[config.mk]
export PLATFORM = ihp-sg13g2
export DESIGN_NAME = sync_fifo_ext
export DESIGN_NICKNAME = d
export VERILOG_FILES = /design/src/rtl/sync_fifo_ext.sv
export SDC_FILE = /design/constraint.sdc
export NUM_CORES = 1
export LEC_CHECK = 0
export BUFFER_PORTS_ARGS = -buffer_cell sg13g2_buf_2
export CAP_MARGIN = 10
export CORE_ASPECT_RATIO = 2
export CORE_MARGIN = 20
export CORE_UTILIZATION = 60
export CTS_CLUSTER_SIZE = 4
export DETAILED_ROUTE_END_ITERATION = 16
export PLACE_DENSITY_LB_ADDON = 0.05
export SYNTH_ARGS = -nofsm -noshare
export SYNTH_HDL_FRONTEND = slang
export SYNTH_SLANG_ARGS = --single-unit
[constraint.sdc]
create_clock -name clk -period 1.3 [get_ports clk]
set_clock_uncertainty 0.05 [all_clocks]
set_input_delay 0.26 -clock clk [delete_from_list [all_inputs] [get_ports clk]]
set_output_delay 0.26 -clock clk [all_outputs]
set_load 0.03 [all_outputs]
[src/rtl/sync_fifo_ext.sv]
// Single-clock FIFO with arbitrary depth, programmable almost flags, optional
// first-word-fall-through read port, occupancy output and sticky error flags.
module sync_fifo_ext #(
    parameter int DATA_WIDTH = 8,
    parameter int DEPTH      = 16,
    parameter int AF_THRESH  = DEPTH - 2,
    parameter int AE_THRESH  = 2,
    parameter bit FWFT       = 1'b0,
    localparam int PTR_W     = (DEPTH > 1) ? $clog2(DEPTH) : 1,
    localparam int CNT_W     = $clog2(DEPTH + 1)
) (
    input  logic                  clk,
    input  logic                  reset,
    input  logic                  clear,
    input  logic                  wr_en,
    input  logic [DATA_WIDTH-1:0] din,
    input  logic                  rd_en,
    output logic [DATA_WIDTH-1:0] dout,
    output logic                  valid,
    output logic                  full,
    output logic                  empty,
    output logic                  almost_full,
    output logic                  almost_empty,
    output logic [CNT_W-1:0]      count,
    output logic                  overflow,
    output logic                  underflow
);

    if (DEPTH < 2 || AE_THRESH < 0 || AE_THRESH >= AF_THRESH || AF_THRESH > DEPTH) begin : g_bad_cfg
        $error("sync_fifo_ext: need DEPTH>=2 and 0 <= AE_THRESH < AF_THRESH <= DEPTH");
    end

    logic [DATA_WIDTH-1:0] mem [DEPTH];
    logic [PTR_W-1:0]      wr_ptr;
    logic [PTR_W-1:0]      rd_ptr;
    logic [CNT_W-1:0]      cnt;
    logic                  flush;
    logic                  wr_ok;
    logic                  rd_ok;

    // Explicit wrap so non-power-of-2 depths never index past the array.
    function automatic logic [PTR_W-1:0] ptr_next(input logic [PTR_W-1:0] p);
        return (p == PTR_W'(DEPTH - 1)) ? '0 : p + 1'b1;
    endfunction

    assign flush        = reset | clear;
    assign full         = (cnt == CNT_W'(DEPTH));
    assign empty        = (cnt == '0);
    assign almost_full  = (cnt >= CNT_W'(AF_THRESH));
    assign almost_empty = (cnt <= CNT_W'(AE_THRESH));
    assign count        = cnt;
    assign wr_ok        = wr_en & ~full;
    assign rd_ok        = rd_en & ~empty;

    always_ff @(posedge clk) begin
        if (flush) begin
            wr_ptr    <= '0;
            rd_ptr    <= '0;
            cnt       <= '0;
            overflow  <= 1'b0;
            underflow <= 1'b0;
        end else begin
            if (wr_ok) wr_ptr <= ptr_next(wr_ptr);
            if (rd_ok) rd_ptr <= ptr_next(rd_ptr);
            case ({wr_ok, rd_ok})
                2'b10:   cnt <= cnt + 1'b1;
                2'b01:   cnt <= cnt - 1'b1;
                default: cnt <= cnt;
            endcase
            if (wr_en && full)  overflow  <= 1'b1;
            if (rd_en && empty) underflow <= 1'b1;
        end
    end

    always_ff @(posedge clk) begin
        if (wr_ok && !flush) mem[wr_ptr] <= din;
    end

    if (FWFT) begin : g_fwft
        assign dout  = mem[rd_ptr];
        assign valid = ~empty;
    end else begin : g_std
        always_ff @(posedge clk) begin
            if (flush) begin
                dout  <= '0;
                valid <= 1'b0;
            end else begin
                valid <= rd_ok;
                if (rd_ok) dout <= mem[rd_ptr];
            end
        end
    end

endmodule
==> results.py, run 1 <==
metrics = {
    "synth": {
        "yosys.cell_count.top_type": "dfrbpq_1",
        "syn_avg_cell_area_um2": 25.8,
        "synth_flop_cell": "dfrbpq_1",
        "yosysUniqueCellTypes": 33,
        "yosys_warnings": 1,
        "yosysTopAreaCell": "dfrbpq_1",
        "ys_top_cells_by_area": "dfrbpq_1 56%, mux2_1 18%, mux4_1 12%",
        "yosysSeqAreaShare_pct": 56.2,
        "synth_top_cell_area_share_pct": 56.2,
        "synth_cells": 514,
        "synth_area_um2": 13200,
        "ys_seq_elements": 152,
        "synthTopCellsByCount": "152 x dfrbpq_1, 134 x mux2_1, 40 x mux4_1, 24 x buf_1, 22 x nand2_1",
    },
    "timing": {
        "fmax_ghz": 0.718,
        "rsz0062_at_grt": "yes",
        "hold_viol_final": 0,
        "min_period_over_period_pct": 107,
        "max_slew_margin_pct": 88.4,
        "drv_fanout": 1,
        "finalWorstSetupSlack_ns": -0.0923,
        "finalMaxSlewViolations": 0,
        "worst_slew_pin_slew_ns": 0.292,
        "setup_viol": 41,
        "fin_crit_ns": 1.39,
    },
    "critical_path": {
        "cp_data_arrival_time_ns": 1.08,
        "cp-startpoint": "count[3]",
        "path_class": "register to output port",
        "timing.rr.start": "count[0]",
        "cp_max_fo": 4,
        "startpoint_type": "register",
        "required_ns": 0.99,
        "endpoint_kind": "output port",
    },
    "clocking": {
        "cts.htree.levels": 5,
        "clock_sink_count": 152,
        "clkSlewWorstSetupHoldPaths_ns": 0.03,
        "insertion_delay_ns": 0.37,
        "clk_path_buf_depth": 3,
        "cts_made_buffers": 49,
        "cts_root_buf": "buf_8",
        "cts_tree": "built",
    },
    "die": {
        "rows": 54,
        "die_h_um": 250,
        "die_width_um": 145,
        "core-area_um2": 21400,
        "nWellTaps": 0,
        "num_io_pins": 33,
        "die-area_um2": 36300,
        "initial_utilization_pct": 62.0,
    },
    "global_routing": {
        "grt_util_metal3_pct": 11.9,
        "overflow": 0,
        "grt_antenna_before_repair": 0,
        "grt_pass1_wl_um": 36300,
        "use_metal2_pct": 26.4,
        "grt_usage_pct": 9.25,
        "grt_pass1_vias": 4836,
        "use_metal4_pct": 0.657,
        "grt_max_degree": 17,
        "top_usage_layer": "Metal2",
    },
    "pwr": {
        "p_total_uw": 12300,
        "intPower_uw": 10400,
        "comb_power_share_pct": 4.0,
        "p_seq_share_pct": 53.4,
        "p_leak_uw": 0.429,
        "p_sw_uw": 1870,
        "switching_share_pct": 15.2,
        "p_clk_share_pct": 42.6,
        "ir_drop_mv": 7.53,
        "cellPowerDensity_nw_per_um2": 734,
    },
    "routing": {
        "wirelength_um": 24000,
        "wl_per_cell_um": 30.6,
        "first_iter_violations": 263,
        "dr.pass1.iters": 4,
        "drc": 0,
        "vias": 4776,
        "ant_nets": 0,
        "vias_per_cell": 6.09,
    },
    "placement": {
        "port_buffers": 32,
        "routabilityCongestion": 0.528,
        "placed_cells": 710,
        "dp_hpwl_um": 17100,
        "dp_slack_ns": -0.0477,
    },
    "run": {
        "cap_violations": 0,
    },
    "finish": {
        "drive_gt1_share_pct": 18.0,
        "nets": 791,
        "area_delta_synth_final_pct": 26.5,
        "fin_cells": 784,
        "diodes": 0,
    },
    "outcome": {
        "failed_checks": "max-fanout violations, negative setup slack",
        "status": "finished with violations",
    },
    "min_path": {
        "hp-class": "primary input to register",
        "min_from": "din[0]",
    },
}
-- stage by stage --
step | TNS, ns | area (um^2) | util [%] | hold WS (ns)
2_1_floorplan | 0 | 14300 | - | 0.249
3_3_place_gp | -0.0779 | 14900 | 69.7 | 0.228
3_5_place_dp | -0.274 | 14900 | 69.7 | 0.227
4_1_cts | -0.425 | 16600 | 77.8 | 0.0422
5_1_grt | -4.93 | 16800 | 78.4 | 0.0356
6_report | -0.734 | 16800 | 78.4 | 0.0617
-- worst max-delay path, cell delays in order (launching register included) --
cell      delay (ns)
dfrbpq_2        0.19
or4_1           0.21
buf_2           0.11
nor2_2          0.09
buf_8           0.10
-- kinds of logic after synthesis --
logic type      share of synthesized area, %
compound gates                          2.15
xor+xnor                               0.219
flops                                   56.2
buf+inv                                 5.26
mux                                     29.9
other cells                           0.0548
simple gates                            6.25
-- cells in the final DEF (no fill, tap or decap), types with 2 or more instances in the layout --
master / n
inv_1: 14
dfrbpq_2: 4
buf_2: 42
nand4_1: 6
dfrbpq_1: 148
buf_16: 16
nor2_1: 18
a21oi_1: 16
a21oi_2: 3
buf_8: 64
nor2_2: 3
buf_1: 42
mux2_1: 134
nor2b_1: 4
nand2_1: 22
xnor2_1: 2
buf_4: 6
o21ai_1: 6
mux4_1: 40
and2_1: 7
nor4_2: 2
tiehi: 152
nand3_1: 16
or3_1: 2
nor3_1: 2
and4_1: 2
a21o_1: 3
-- worst paths after layout --
check / endpoint / slack, ns / depth (start not counted)
worst max-delay path: full / -0.09 / 4
worst min-delay path: mem[7][0] / 0.06 / 2
worst max register to register: mem[11][5] / -0.03 / 8
worst min register to register: overflow / 0.23 / 2
-- power by group through the flow --
stage | combinational, uW | clock [uW] | sequential (uW)
finish | 493 | 5250 | 6570
global route | 537 | 5520 | 6570
CTS | 473 | 5300 | 6570
detailed placement | 465 | 0 | 6620
global placement | 453 | 0 | 6610
floorplan | 358 | 0 | 6600
-- area by class of cell --
class                   instances  area (um^2)
flip-flops and latches        152         7450
multi-input cells             296         5110
fillers                       761         4600
clock buffers                  49         1500
repair buffers                121         1500
tie cells                     152         1100
clock inverters                 8         43.5
inverters                       6         32.7
-- metal layers --
| metal | wire length, um | up-vias | share of wire [%] |
|---|---|---|---|
| Metal1 | - | 2411 | - |
| Metal4 | 1070 | 2 | 4.5 |
| Metal2 | 14100 | 2205 | 59 |
| Metal3 | 8810 | 158 | 37 |
| Metal5 | 5 | - | 0.021 |
-- registers in the layout, summed over array words and instances (netlist names) --
register,flops
rd_ptr,4
count,5
valid,1
mem,128
wr_ptr,4
overflow,1
dout,8
underflow,1
-- what timing repair did --
action,4_1_cts,5_1_grt
cloned,0,0
hold buffers,0,0
setup buffers,8,11
setup endpoints to repair,10,111
resized for setup,21,11
pin swaps,4,5
Note: power is estimated with default switching activity, not from simulation.
==> run 2, diff against run 1 <==
RECOVER_POWER = 100   (was unset)
==> results.py, run 2 (synthesis gave the netlist of run 1 again) <==
metrics = {
    "clocking": {
        "cts_root_buf": "buf_8",
        "cts_tree": "built",
        "cts_made_buffers": 49,
        "clk_path_buf_depth": 3,
        "clock_sink_count": 152,
        "cts.htree.levels": 5,
        "clkSlewWorstSetupHoldPaths_ns": 0.03,
        "insertion_delay_ns": 0.37,
        "hold_buffers": 0,
    },
    "pwr": {
        "p_seq_share_pct": 53.3,
        "switching_share_pct": 15.2,
        "p_total_uw": 12300,
        "cellPowerDensity_nw_per_um2": 735,
        "ir_drop_mv": 7.63,
        "p_clk_share_pct": 42.6,
        "intPower_uw": 10400,
        "comb_power_share_pct": 4.0,
        "p_sw_uw": 1870,
        "p_leak_uw": 0.428,
    },
    "global_routing": {
        "grt_pass1_vias": 4836,
        "overflow": 0,
        "grt_max_degree": 17,
        "grt_usage_pct": 9.25,
        "grt_pass1_wl_um": 36300,
        "grt_antenna_before_repair": 0,
    },
    "timing": {
        "worst_slew_pin_slew_ns": 0.294,
        "min_period_over_period_pct": 107,
        "finalMaxSlewViolations": 0,
        "finalWorstSetupSlack_ns": -0.0945,
        "hold_slack_ns": 0.0620,
        "hold_viol_final": 0,
        "setup_viol": 41,
        "max_slew_margin_pct": 88.3,
        "rsz0062_at_grt": "yes",
        "drv_fanout": 1,
        "fin_crit_ns": 1.39,
        "fmax_ghz": 0.717,
    },
    "routing": {
        "drc": 0,
        "vias": 4766,
        "wirelength_um": 23900,
        "ant_nets": 0,
        "dr.pass1.iters": 4,
        "wl_per_cell_um": 30.5,
        "vias_per_cell": 6.08,
        "first_iter_violations": 252,
    },
    "placement": {
        "routabilityCongestion": 0.528,
        "dp_hpwl_um": 17100,
        "port_buffers": 32,
    },
    "critical_path": {
        "cpMaxStageDelayCell": "or4_1",
        "r2r_slack_ns": -0.04,
        "ff2ff_path_depth": 8,
        "crit_chain": "or4_1 -> buf_2 -> nor2_2 -> buf_8",
        "path_buf_inv": 2,
        "crit_cells": 4,
        "path_class": "register to output port",
        "startpoint_type": "register",
        "required_ns": 0.99,
        "critPathMaxStageDelay_ns": 0.21,
        "cp_data_arrival_time_ns": 1.08,
        "cp_max_fo": 4,
        "crit_family": "simple AND/OR/NAND/NOR gates",
        "endpoint_kind": "output port",
    },
    "finish": {
        "layout_commonest_cell": "tiehi",
        "largest_register_ffs": 128,
        "nets": 791,
        "final_cell_mix": "152 x tiehi, 148 x dfrbpq_1, 134 x mux2_1",
        "drive_gt1_share_pct": 16.6,
        "area_delta_synth_final_pct": 26.3,
        "finish.utilization_pct": 78.4,
        "diodes": 0,
        "regMostFlops": "mem",
    },
    "die": {
        "die-area_um2": 36300,
        "die_width_um": 145,
        "die_h_um": 250,
        "num_io_pins": 33,
        "rows": 54,
        "initial_utilization_pct": 62.0,
        "core-area_um2": 21400,
        "nWellTaps": 0,
    },
    "run": {
        "cap_violations": 0,
    },
    "min_path": {
        "hp-class": "primary input to register",
        "min_path_cells": 2,
    },
    "outcome": {
        "status": "finished with violations",
        "failed_checks": "max-fanout violations, negative setup slack",
    },
}
[run 2: cell type report]
cell class,count,area (um^2)
Fill cell,768,4620
Timing Repair Buffer,121,1480
Multi-Input combinational cell,296,5110
Inverter,6,32.7
Clock buffer,49,1500
Clock inverter,8,43.5
Tie cell,152,1100
Sequential cell,152,7450
[run 2: routing by layer]
layer,wire [um],global-route usage (%),up-vias
Metal1,-,-,2411
Metal2,14200,26.4,2225
Metal3,8840,11.9,128
Metal4,875,0.657,2
Metal5,5,0,-
[run 2: path summary, 6_finish.rpt]
| path | endpoint | from |
|---|---|---|
| max reg2reg | mem[11][5] | count[0] |
| min reg2reg | overflow | overflow |
| max | full | count[3] |
| min | mem[7][0] | din[0] |
[run 2: power by group through the flow]
| stage | clock network (uW) | registers, uW | logic, uW |
|---|---|---|---|
| global route | 5520 | 6570 | 536 |
| global placement | 0 | 6610 | 453 |
| finish | 5250 | 6570 | 493 |
| CTS | 5300 | 6570 | 473 |
| floorplan | 0 | 6600 | 358 |
| detailed placement | 0 | 6620 | 465 |
[run 2: metrics by stage]
stage / setup WS, ns / std cells / cell area (um^2) / TNS [ns]
floorplan: 0.000630 / 665 / 14300 / 0
global placement: -0.0194 / 710 / 14900 / -0.0779
detailed placement: -0.0477 / 710 / 14900 / -0.274
CTS: -0.113 / 775 / 16600 / -0.425
global route: -0.142 / 784 / 16700 / -4.93
finish: -0.0945 / 784 / 16700 / -0.689
[run 2: repair_timing]
item                                    4_1_cts  5_1_grt
gates resized for setup                      21       11
endpoints found under the setup margin       10      111
hold endpoints to repair                      0        0
setup buffers                                 8       11
pin swaps                                     4        5
==> run 3, diff against run 2 <==
CORE_UTILIZATION = 55   (was 60)
clock period = 1.13 ns   (was 1.3 ns; I/O delays follow)
==> results.py, run 3 (synthesis gave the netlist of run 1 again) <==
metrics = {
    "outcome": {
        "failed_checks": "max-fanout violations, negative setup slack",
        "status": "finished with violations",
    },
    "clocking": {
        "insertion_delay_ns": 0.36,
        "cts_made_buffers": 49,
        "cts.htree.levels": 5,
        "cts_tree": "built",
        "clkSlewWorstSetupHoldPaths_ns": 0.03,
        "clock_sink_count": 152,
        "clk_path_buf_depth": 3,
        "cts_root_buf": "buf_8",
    },
    "timing": {
        "fmax_ghz": 0.738,
        "worst_slew_pin_slew_ns": 0.211,
        "finalMaxSlewViolations": 0,
        "rsz0062_at_grt": "yes",
        "hold_viol_final": 0,
        "setup_viol": 148,
        "max_slew_margin_pct": 91.6,
        "min_period_over_period_pct": 120,
        "fin_crit_ns": 1.36,
        "drv_fanout": 1,
        "finalWorstSetupSlack_ns": -0.225,
    },
    "critical_path": {
        "cp_max_fo": 4,
        "path_class": "register to output port",
        "endpoint_kind": "output port",
        "timing.rr.start": "count[3]",
        "required_ns": 0.85,
        "reg2reg_to": "mem[7][1]",
        "startpoint_type": "register",
        "r2r_slack_ns": -0.13,
        "ff2ff_path_depth": 7,
        "cp-startpoint": "count[0]",
        "cp_data_arrival_time_ns": 1.08,
    },
    "pwr": {
        "p_clk_share_pct": 42.6,
        "p_total_uw": 14200,
        "p_seq_share_pct": 53.2,
        "intPower_uw": 12000,
        "comb_power_share_pct": 4.2,
        "switching_share_pct": 15.3,
        "p_leak_uw": 0.538,
        "cellPowerDensity_nw_per_um2": 823,
        "p_sw_uw": 2170,
        "ir_drop_mv": 16.2,
    },
    "die": {
        "num_io_pins": 33,
        "rows": 57,
        "initial_utilization_pct": 56.2,
        "core-area_um2": 23600,
        "die-area_um2": 38900,
        "die_h_um": 259,
        "nWellTaps": 0,
        "die_width_um": 150,
    },
    "finish": {
        "final_cell_mix": "152 x tiehi, 147 x dfrbpq_1, 134 x mux2_1",
        "area_delta_synth_final_pct": 30.2,
        "regMostFlops": "mem",
        "largest_register_ffs": 128,
        "diodes": 0,
        "nets": 820,
        "regArea_um2": 7460,
        "layout_commonest_cell": "tiehi",
        "finish.utilization_pct": 73.2,
        "fin_cells": 813,
        "multi_input_area_um2": 5170,
        "nFillCells": 964,
        "drive_gt1_share_pct": 18.6,
    },
    "global_routing": {
        "grt_usage_pct": 8.29,
        "overflow": 0,
        "grt_antenna_before_repair": 0,
        "grt_max_degree": 17,
        "grt_pass1_vias": 4975,
        "grt_pass1_wl_um": 35700,
    },
    "run": {
        "cap_violations": 0,
    },
    "routing": {
        "vias": 4670,
        "ant_nets": 0,
        "dr.pass1.iters": 4,
        "drc": 0,
        "wl_per_cell_um": 28.5,
        "first_iter_violations": 231,
        "wirelength_um": 23100,
        "vias_per_cell": 5.74,
    },
    "min_path": {
        "holdPathEnd": "mem[7][4]",
        "min_path_cells": 2,
        "min_from": "din[4]",
        "hp-class": "primary input to register",
    },
    "placement": {
        "dp_hpwl_um": 17300,
        "port_buffers": 32,
        "placed_cells": 736,
        "routabilityCongestion": 0.473,
        "dp_slack_ns": -0.0901,
    },
}
==> run 3: cell types whose count changed in the layout (fill, tap and decap cells not counted), sizes merged <==
| cell | change |
|---|---|
| buf | +28 |
| dlygate4sd3 | +1 |
==> run 3: critical path, cell delays in order (launching register included) <==
cell      delay [ns]
dfrbpq_2        0.18
or4_1           0.25
buf_8           0.11
nor2_1          0.05
buf_2           0.12
==> run 3: layout make-up <==
type | instances | share of cell area (%)
Inverter | 6 | 0.189
Multi-Input combinational cell | 296 | 29.9
Clock buffer | 49 | 8.72
Sequential cell | 152 | 43.2
Timing Repair Buffer | 150 | 11.3
Clock inverter | 8 | 0.252
Tie cell | 152 | 6.40
==> run 3: repair_timing <==
item                       CTS  global route
pin swaps                   16            15
hold buffers                 1             0
hold endpoints to repair     1             0
resized for setup           42            15
setup buffers               14            10
setup endpoints to repair  122           158
==> run 3: power groups by stage <==
stage | sequential [uW] | combinational [uW] | clock, uW
CTS | 7550 | 586 | 6100
floorplan | 7600 | 415 | 0
detailed placement | 7610 | 559 | 0
global route | 7560 | 656 | 6380
finish | 7550 | 598 | 6040
global placement | 7610 | 547 | 0
==> run 3: worst max-delay path by stage <==
stage / slack, ns / to / cells past startpoint
after global placement: -0.08 / mem[3][6] / 7
after detailed placement: -0.09 / mem[11][0] / 7
final: -0.23 / empty / 4
after CTS: -0.24 / full / 4
after floorplan: -0.09 / mem[14][0] / 7
after global routing: -0.30 / full / 4
==> run 3: per-stage QoR <==
stage          hold WS [ns]  TNS, ns  instance area (um^2)
2_1_floorplan         0.248   -10.37                 14400
3_3_place_gp          0.235    -5.57                 15200
3_5_place_dp          0.235    -6.20                 15200
4_1_cts             0.00430   -11.64                 17100
5_1_grt             0.00152   -28.22                 17200
6_report             0.0278   -13.02                 17200
==> run 3: metal layers <==
metal | up-vias | wire length (um) | GRT usage (%)
Metal2 | 2113 | 14000 | 23.2
Metal1 | 2474 | - | -
Metal4 | 3 | 592 | 0
Metal5 | - | 28 | 0
Metal3 | 80 | 8540 | 11.2
